`src/rtl/alu_exec_pkg.sv`:
```
// Shared ALU control encodings (mirroring define.v) and small decode helpers
// for the execute stage.
package alu_exec_pkg;

    localparam logic [3:0] ALU_AND = 4'b0000;
    localparam logic [3:0] ALU_OR  = 4'b0001;
    localparam logic [3:0] ALU_ADD = 4'b0010;
    localparam logic [3:0] ALU_SLL = 4'b0011;
    localparam logic [3:0] ALU_SRL = 4'b0100;
    localparam logic [3:0] ALU_SUB = 4'b0110;
    localparam logic [3:0] ALU_SLT = 4'b0111;
    localparam logic [3:0] ALU_EQ  = 4'b1000;

    function automatic logic is_shift(input logic [3:0] ctrl);
        return (ctrl == ALU_SLL) || (ctrl == ALU_SRL);
    endfunction

endpackage

```
`src/rtl/alu_exec_unit_shift_iter.sv`:
```
// Iterative 1-bit-per-cycle logical shifter: load latches operand, count and
// direction; done flags the cycle whose step produces the final value.
module alu_shift_iter #(
    parameter int DATA_W  = 32,
    parameter int SHAMT_W = 5
) (
    input  logic               clk,
    input  logic               rst,
    input  logic               load,
    input  logic               dir_left,
    input  logic [DATA_W-1:0]  src,
    input  logic [SHAMT_W-1:0] shamt,
    output logic               done,
    output logic [DATA_W-1:0]  res
);

    logic [DATA_W-1:0]  acc_q, acc_d, step;
    logic [SHAMT_W-1:0] cnt_q, cnt_d;
    logic               dir_q, dir_d;

    always_comb begin
        step  = dir_q ? (acc_q << 1) : (acc_q >> 1);
        acc_d = acc_q;
        cnt_d = cnt_q;
        dir_d = dir_q;
        if (load) begin
            acc_d = src;
            cnt_d = shamt;
            dir_d = dir_left;
        end else if (cnt_q != '0) begin
            // counter parks at zero, so a full-width shift never wraps
            acc_d = step;
            cnt_d = cnt_q - SHAMT_W'(1);
        end
    end

    assign done = (cnt_q == SHAMT_W'(1));
    assign res  = step;

    always_ff @(posedge clk or posedge rst) begin
        if (rst) begin
            acc_q <= '0;
            cnt_q <= '0;
            dir_q <= 1'b0;
        end else begin
            acc_q <= acc_d;
            cnt_q <= cnt_d;
            dir_q <= dir_d;
        end
    end

endmodule

```
`src/rtl/alu_exec_unit.sv`:
```
// ALU execute stage: single-cycle arithmetic/logic ops, iterative SLL/SRL with
// PC stall. Define ALU_FAST_SHIFT_EN to use a one-cycle barrel shifter instead.
module alu_exec_unit
    import alu_exec_pkg::*;
#(
    parameter int DATA_W  = 32,
    parameter int SHAMT_W = 5
) (
    input  logic               clk,
    input  logic               rst,
    input  logic               start,
    input  logic [3:0]         alu_ctrl,
    input  logic [DATA_W-1:0]  src_a,
    input  logic [DATA_W-1:0]  src_b,
    input  logic [SHAMT_W-1:0] shamt,
    output logic [DATA_W-1:0]  result,
    output logic               zero,
    output logic               valid,
    output logic               busy,
    output logic               stall
);

    logic [DATA_W-1:0] op_res;
    logic [DATA_W-1:0] result_q, result_d;
    logic              zero_q, zero_d;
    logic              valid_q, valid_d;

    always_comb begin
        op_res = '0;
        case (alu_ctrl)
            ALU_ADD: op_res = src_a + src_b;
            ALU_SUB: op_res = src_a - src_b;
            ALU_AND: op_res = src_a & src_b;
            ALU_OR:  op_res = src_a | src_b;
            ALU_SLT: op_res = DATA_W'($signed(src_a) < $signed(src_b));
            ALU_EQ:  op_res = DATA_W'(src_a == src_b);
`ifdef ALU_FAST_SHIFT_EN
            ALU_SLL: op_res = src_b << shamt;
            ALU_SRL: op_res = src_b >> shamt;
`else
            // only reached with shamt==0; nonzero amounts go to the iterator
            ALU_SLL, ALU_SRL: op_res = src_b;
`endif
            default: op_res = '0;
        endcase
    end

`ifdef ALU_FAST_SHIFT_EN
    assign busy = 1'b0;

    always_comb begin
        result_d = result_q;
        zero_d   = zero_q;
        valid_d  = 1'b0;
        if (start) begin
            result_d = op_res;
            zero_d   = (op_res == '0);
            valid_d  = 1'b1;
        end
    end
`else
    typedef enum logic {IDLE, SHIFT} state_t;
    state_t            state_q, state_d;
    logic              sh_load, sh_done;
    logic [DATA_W-1:0] sh_res;

    alu_shift_iter #(.DATA_W(DATA_W), .SHAMT_W(SHAMT_W)) u_shift (
        .clk      (clk),
        .rst      (rst),
        .load     (sh_load),
        .dir_left (alu_ctrl == ALU_SLL),
        .src      (src_b),
        .shamt    (shamt),
        .done     (sh_done),
        .res      (sh_res)
    );

    always_comb begin
        state_d  = state_q;
        result_d = result_q;
        zero_d   = zero_q;
        valid_d  = 1'b0;
        sh_load  = 1'b0;
        case (state_q)
            IDLE: if (start) begin
                if (is_shift(alu_ctrl) && (shamt != '0)) begin
                    sh_load = 1'b1;
                    state_d = SHIFT;
                end else begin
                    result_d = op_res;
                    zero_d   = (op_res == '0);
                    valid_d  = 1'b1;
                end
            end
            SHIFT: if (sh_done) begin
                result_d = sh_res;
                zero_d   = (sh_res == '0);
                valid_d  = 1'b1;
                state_d  = IDLE;
            end
        endcase
    end

    always_ff @(posedge clk or posedge rst) begin
        if (rst) state_q <= IDLE;
        else     state_q <= state_d;
    end

    assign busy = (state_q == SHIFT);
`endif

    always_ff @(posedge clk or posedge rst) begin
        if (rst) begin
            result_q <= '0;
            zero_q   <= 1'b1;
            valid_q  <= 1'b0;
        end else begin
            result_q <= result_d;
            zero_q   <= zero_d;
            valid_q  <= valid_d;
        end
    end

    assign result = result_q;
    assign zero   = zero_q;
    assign valid  = valid_q;
    assign stall  = busy;

endmodule

```
`config.mk`:
```
export PLATFORM = asap7
export DESIGN_NAME = alu_exec_unit
export DESIGN_NICKNAME = d
export VERILOG_FILES = /design/src/rtl/alu_exec_pkg.sv /design/src/rtl/alu_exec_unit_shift_iter.sv /design/src/rtl/alu_exec_unit.sv
export SDC_FILE = /design/constraint.sdc
export NUM_CORES = 1
export LEC_CHECK = 0
export ABC_AREA = 1
export BUFFER_PORTS_ARGS = -buffer_cell BUFx3_ASAP7_75t_R
export CORE_UTILIZATION = 30
export CORNER = BC
export CTS_BUF_LIST = BUFx4_ASAP7_75t_R BUFx8_ASAP7_75t_R
export CTS_CLUSTER_DIAMETER = 5
export DETAILED_ROUTE_END_ITERATION = 8
export MAX_ROUTING_LAYER = M5
export PLACE_DENSITY = 0.58
export SYNTH_ARGS = -nofsm -noshare
export SYNTH_HDL_FRONTEND = slang
export SYNTH_SLANG_ARGS = --single-unit
```
`constraint.sdc`:
```
# times in ps, capacitances in fF
create_clock -name clk -period 327 [get_ports clk]
set_input_delay 81.75 -clock clk [delete_from_list [all_inputs] [get_ports clk]]
set_output_delay 81.75 -clock clk [all_outputs]
set_load 3 [all_outputs]
```
==> summary.txt, run 1 <==
Status
  • Run status: finished, final reports clean

Drt
  • Final ANT Viol Nets: 0
  • Total length of routed wires: 5260 um
  • Total DRC errors in the routed layout: 0
  • Detailed-routing iteration count for the pre-antenna-repair pass: 4
  • Routed via count: 15054
  • Drt via density: 7.18
  • Avg WL per Cell: 2.51 um
  • Drt initial violations: 180

Power and ir drop
  • Share of power burned in combinational logic: 65.9%
  • Clock share of power: 9.8%
  • Total Power Consumption: 2.92 mW
  • Peak supply drop: 5.47 mV
  • Leakage power figure: 125 nW
  • Total power divided by cell area: 14000 nW/um^2
  • Sequential fraction of design power: 24.3%
  • Cell-internal power: 1.61 mW
  • Power spent charging and discharging nets: 1.31 mW
  • Switching part of the total power: 45.0%

Placed design
  • Placer's final routability congestion estimate: 0.697
  • Placed Cells: 2081
  • HPWL after DPL: 4580 um
  • Buffers on Ports: 111

Timing
  • Final critical-path share of the clock period: 92.1%
  • Actual transition at the worst max-transition pin: 107 ps
  • Worst-case headroom to the max-slew limit: 66.7%
  • Slew Viols, Final: 0
  • Worst hold margin: 38.0 ps
  • Maximum clock frequency: 3320 MHz
  • Post-Route Skew: 2.52 ps
  • Time the worst path needs with I/O delays and setup: 301 ps
  • Number of setup violations in the final report: 0
  • Number of endpoints with negative hold slack in the final report: 0
  • Unrepaired setup endpoints after global routing: no

Critical path
  • CP Data Required Time: 362 ps
  • Data arrival time at the worst-slack endpoint: 336 ps
  • Type of the worst setup path: input port to flop
  • Crit-path max FO: 4
  • Number of cells on the worst reg-to-reg path: 8
  • Cell Chain, Critical Path: BUFx3, INVx1, NAND2x1, INVx1, FAx1, NAND2x1, AOI21x1, INVx1, NOR2x1, NOR2x2, OR2x2, AOI21x1, NOR2x1, NAND2x1, NOR2x1, NAND3x1, NOR2x1, NAND3x1, AOI21x1
  • Worst Setup End Kind: flop
  • Crit path buf inv count: 4
  • Total number of cells along the worst setup path: 19
  • Crit path max-delay family: simple AND/OR/NAND/NOR gates
  • Cell seen most often among critical-path stages: NOR2x1
  • CP Launch Type: input port
  • Critical path's slowest cell: FAx1
  • Largest stage delay on the critical path: 23 ps

Yosys
  • Part of the Yosys area used for sequential elements: 16.0%
  • Most instantiated cells after synthesis: INVx1 (214), NOR2x1 (190), NAND2x1 (167), OAI21x1 (167), AOI21x1 (144)
  • Avg Synthesized Cell Area: 0.112 um^2
  • Adder-cell area share of the yosys netlist: 1.37%
  • Post-synth top area cell: DFFASRHQNx1
  • Post-Syn Area: 173 um^2
  • Library cell with the highest instance count after synthesis: INVx1
  • Post-synthesis share of cell area spent on xor and xnor gates: 5.56%
  • Proportion of register bits with asynchronous set or reset after synthesis: 100%
  • Main combinational cell family by area after synthesis: compound AO/OA/AOI/OAI gates
  • Compound-cell area share of the yosys netlist: 36.1%
  • Leading post-synthesis cells by cell area: DFFASRHQNx1 (16%), OAI21x1 (11%), AOI21x1 (9.7%)
  • #FFs+latches synth: 73
  • Synth warn: 1
  • Synth cell types: 43
  • Portion of synthesized cell area occupied by the leading cell type: 16.0%
  • Fraction of the mapped netlist area in simple logic gates: 31.3%
  • Cells after synthesis: 1551
  • Synth Flop Type: DFFASRHQNx1

Die
  • Total die area: 678 um^2
  • Placement Rows: 88
  • Width of the die: 26.0 um
  • Initial Util: 30.4%
  • Io pins: 112
  • Die Y-Extent: 26.0 um
  • Floorplan Core Area: 570 um^2

Clocking
  • Clock tree root buffer cell: BUFx8
  • Resize count post-CTS: 0
  • Latest clock arrival within the worst-skew pair: 41 ps
  • TritonCTS clock tree: done
  • Maximum buffer depth of the clock tree: 2
  • Post CTS Setup Buffer Count: 0
  • Worst-path clk slew: 11 ps
  • Number of buffers added by the clock tree synthesis step: 9
  • Clock tree sinks: 73
  • Hold buffer count at cts: 0
  • Number of H-tree levels: 3

GRT
  • Gr ovfl total: 0
  • Via count of the first global-routing pass: 13488
  • Global-route usage over all layers: 12.1%
  • Pin count of the biggest net entering global routing: 40
  • First-pass GRT wire length: 7770 um

Min path
  • Number of cells traversed by the worst hold path: 1
  • Worst min path class: flop to flop

Final layout
  • Utilization after layout: 36.7%
  • Antenna diodes: 0
  • Final cell count without fillers: 2096
  • Synthesis-to-finish area growth: 20.6%
  • Final-stage net count: 1994
  • Fraction of final layout cells sized beyond drive strength 1: 32.0%
  • Fillcell total: 2855

Job
  • Max-Cap Viols: 0
## cells by family (layout without fill, tap and decap cells)
kind of cell | after synthesis | after routing
other | 1 | 73
DFF | 73 | 73
adders and majority gates | 17 | 17
AOI/OAI and AO/OA | 533 | 533
and+or+nand+nor | 569 | 569
buffers and inverters | 298 | 595
xor gates and xnor gates | 60 | 60
## path summary, 6_finish.rpt
kind                                     end           from  slack, ps
setup / recovery                        zero       src_a[0]         26
hold / removal                    result[16]     result[16]         38
setup reg to reg                        zero  u_shift.dir_q         56
hold reg to reg                   result[16]     result[16]         38
max in group asynchronous  u_shift.acc_q[30]            rst        205
min in group asynchronous         result[22]            rst         57
## flip-flops by register name (all words and copies together), names as in the netlist
register,cells
busy,1
u_shift.acc_q,32
result,32
valid,1
zero,1
u_shift.dir_q,1
u_shift.cnt_q,5
## layout by cell type, fill, tap and decap left out, types with 6 or more instances in the layout
master and count:
NAND2x1 167, TIEHIx1 73, AOI22x1 19, NAND2x2 16
OR2x2 11, OAI22x1 12, OA21x2 26, AO21x1 114
AOI21x1 144, INVx2 16, XOR2x2 32, DFFASRHQNx1 73
NOR2x2 17, XNOR2x2 27, AND5x1 6, AOI221x1 33
BUFx8 11, NOR2x1 190, NAND3x1 20, AO32x1 9
OAI21x1 167, AND2x2 79, BUFx6f 18, INVx1 213
BUFx3 333, NOR3x1 9, AND3x1 45, MAJx2 15
## power groups by stage
stage | sequential [mW] | combinational (mW) | clock, mW
floorplan | 0.696 | 1.50 | 0
global placement | 0.714 | 1.91 | 0
detailed placement | 0.716 | 1.92 | 0
CTS | 0.709 | 1.92 | 0.288
global route | 0.719 | 2.00 | 0.299
finish | 0.710 | 1.92 | 0.285
## stage by stage
| step | setup slack (ps) | cell area [um^2] | setup TNS, ps |
|---|---|---|---|
| 2_1_floorplan | -5.76 | 177 | -5.76 |
| 3_3_place_gp | -11.1 | 207 | -18.4 |
| 3_5_place_dp | -13.5 | 207 | -23.2 |
| 4_1_cts | 28.9 | 209 | 0 |
| 5_1_grt | 14.2 | 209 | 0 |
| 6_report | 26.0 | 209 | 0 |
## final cells by class
| type | instances | area, um^2 | area share (%) |
|---|---|---|---|
| multi-input combinational | 1179 | 129 | 61.6 |
| timing repair buffer | 351 | 31.8 | 15.2 |
| sequential | 73 | 27.7 | 13.2 |
| inverter | 229 | 10.3 | 4.92 |
| tap | 176 | 5.13 | 2.46 |
| tie | 73 | 3.19 | 1.53 |
| clock buffer | 12 | 2.03 | 0.970 |
| clock inverter | 3 | 0.190 | 0.0907 |
## layer usage
layer / share of wire (%) / track usage [%] / up-vias / routed length [um]
M7: 0 / - / - / 0
M1: - / - / 5787 / -
M3: 48 / 18.6 / 853 / 2530
M4: 11 / 2.70 / 81 / 582
M5: 2.5 / 1.76 / 0 / 129
M6: 0 / - / 0 / 0
M2: 38 / 21.9 / 8333 / 2020
Note: power is estimated with default switching activity, not from simulation.
==> inputs of run 2 (changes only) <==
--- a/config.mk
+++ b/config.mk
@@ -13,7 +13,8 @@
 export CTS_CLUSTER_DIAMETER = 5
 export DETAILED_ROUTE_END_ITERATION = 8
 export MAX_ROUTING_LAYER = M5
-export PLACE_DENSITY = 0.58
+export PLACE_DENSITY_LB_ADDON = 0.25
+export RECOVER_POWER = 25
 export SYNTH_ARGS = -nofsm -noshare
 export SYNTH_HDL_FRONTEND = slang
 export SYNTH_SLANG_ARGS = --single-unit
==> summary.txt, run 2 (synthesis gave the netlist of run 1 again) <==
Drt
  • Total length of routed wires: 5360 um
  • Final ANT Viol Nets: 0
  • Routed M4 length: 504 um
  • Drt initial violations: 256
  • Avg WL per Cell: 2.53 um
  • Routed via count: 15386
  • Detailed-routing iteration count for the pre-antenna-repair pass: 4
  • M3 wire length: 2490 um
  • M2 layer wirelength in the final routing: 2290 um
  • Total DRC errors in the routed layout: 0
  • Drt via density: 7.27

Final layout
  • Cell area after layout: 211 um^2
  • Fillcell total: 2989
  • Synthesis-to-finish area growth: 21.7%
  • Final-stage net count: 2013
  • Fraction of final layout cells sized beyond drive strength 1: 32.6%
  • Leading cell type in the layout, fill and taps excluded: BUFx3
  • Final cell count without fillers: 2116
  • Utilization after layout: 37.0%
  • Commonest non-fill, non-tap cells in the layout: BUFx3 (345), INVx1 (214), NOR2x1 (190), OAI21x1 (167), NAND2x1 (167)
  • Antenna diodes: 0

Power and ir drop
  • Cell-internal power: 1.62 mW
  • Leakage power figure: 127 nW
  • Share of power burned in combinational logic: 66.1%
  • Total Power Consumption: 2.93 mW
  • Clock share of power: 9.7%
  • Power spent charging and discharging nets: 1.32 mW
  • Peak supply drop: 6.40 mV
  • Switching part of the total power: 44.8%
  • Sequential fraction of design power: 24.2%
  • Total power divided by cell area: 13900 nW/um^2

Placed design
  • Placer's final routability congestion estimate: 0.693
  • Buffers on Ports: 111
  • Placement Cell Area: 209 um^2
  • Placed Cells: 2100
  • HPWL after DPL: 4690 um
  • Setup slack after placement: -11.6 ps

Job
  • Max-Cap Viols: 0

Timing
  • Fin worst setup slack: 27.6 ps
  • Actual transition at the worst max-transition pin: 246 ps
  • Number of endpoints with negative hold slack in the final report: 0
  • Maximum clock frequency: 3340 MHz
  • Worst hold margin: 38.1 ps
  • Worst-case headroom to the max-slew limit: 23.0%
  • Slew Viols, Final: 0
  • Final critical-path share of the clock period: 91.5%
  • Unrepaired setup endpoints after global routing: no
  • Number of setup violations in the final report: 0
  • Setup TNS: 0 ps
  • Post-Route Skew: 2.81 ps
  • Time the worst path needs with I/O delays and setup: 299 ps

Clocking
  • Resize count post-CTS: 0
  • Clock tree sinks: 73
  • Number of buffers added by the clock tree synthesis step: 9
  • Clock tree root buffer cell: BUFx8
  • Number of H-tree levels: 3
  • Hold buffer count at cts: 0
  • Post CTS Setup Buffer Count: 0
  • TritonCTS clock tree: done
  • Latest clock arrival within the worst-skew pair: 41 ps
  • Maximum buffer depth of the clock tree: 2
  • Worst-path clk slew: 13 ps

Critical path
  • Crit path max-delay family: simple AND/OR/NAND/NOR gates
  • Worst Setup End Kind: flop
  • Critical path's slowest cell: AOI21x1
  • CP Data Required Time: 353 ps
  • Crit path buf inv count: 3
  • CP Launch Type: input port
  • Cell seen most often among critical-path stages: NAND2x1
  • Cell Chain, Critical Path: BUFx3, INVx1, NAND2x1, OAI21x1, BUFx6f, OAI21x1, NAND2x1, AOI21x1, NOR2x1, OA21x2, OAI21x1, NAND2x1, NOR2x1, NAND2x1, NOR2x1, NAND3x1, AOI21x1
  • Largest stage delay on the critical path: 21 ps
  • Data arrival time at the worst-slack endpoint: 326 ps
  • Crit-path max FO: 7
  • Type of the worst setup path: input port to flop

Die
  • Io pins: 112
  • Placement Rows: 88
  • Floorplan Core Area: 570 um^2
  • Total die area: 678 um^2
  • Initial Util: 30.4%
  • Die Y-Extent: 26.0 um
  • Width of the die: 26.0 um

GRT
  • Pin count of the biggest net entering global routing: 40
  • Via count of the first global-routing pass: 13545
  • First-pass GRT wire length: 7880 um
  • Global-route usage over all layers: 12.3%
  • Gr ovfl total: 0

Status
  • Run status: finished, final reports clean

Min path
  • Worst min path class: flop to flop
## run 2: cell count changes in the layout (fill, tap and decap cells not counted), sizes merged
| cell | change |
|---|---|
| BUF | +20 |
## run 2: layout make-up
type | instances | area (um^2) | share of cell area (%)
flip-flops and latches | 73 | 27.7 | 13.1
repair buffers | 370 | 33.7 | 16.0
inverters | 229 | 10.3 | 4.87
clock inverters | 3 | 0.190 | 0.0898
tie cells | 73 | 3.19 | 1.51
well taps | 176 | 5.13 | 2.43
multi-input cells | 1179 | 129 | 61.0
clock buffers | 13 | 2.06 | 0.974
## run 2: final timing paths
path | startpoint | endpoint | slack (ps) | cells after the start
setup / recovery | src_b[2] | zero | 28 | 17
hold / removal | result[13] | result[13] | 38 | 1
setup reg to reg | u_shift.dir_q | zero | 80 | 8
hold reg to reg | result[13] | result[13] | 38 | 1
max in group asynchronous | rst | u_shift.cnt_q[2] | 130 | 3
min in group asynchronous | rst | u_shift.cnt_q[3] | 93 | 2
## run 2: layer usage
metal  global-route usage, %  share of wire [%]  up-vias
M7                         -                  0        -
M6                         -                  0        0
M2                      24.5                 43     8644
M1                         -                  -     5826
M5                      1.23                1.5        0
M4                      1.81                9.4       69
M3                      18.2                 46      847
## run 2: power groups by stage
stage | logic, mW | registers, mW | clock network (mW)
finish | 1.94 | 0.710 | 0.286
global route | 2.02 | 0.720 | 0.298
CTS | 1.94 | 0.709 | 0.289
detailed placement | 1.94 | 0.716 | 0
global placement | 1.93 | 0.715 | 0
floorplan | 1.50 | 0.696 | 0
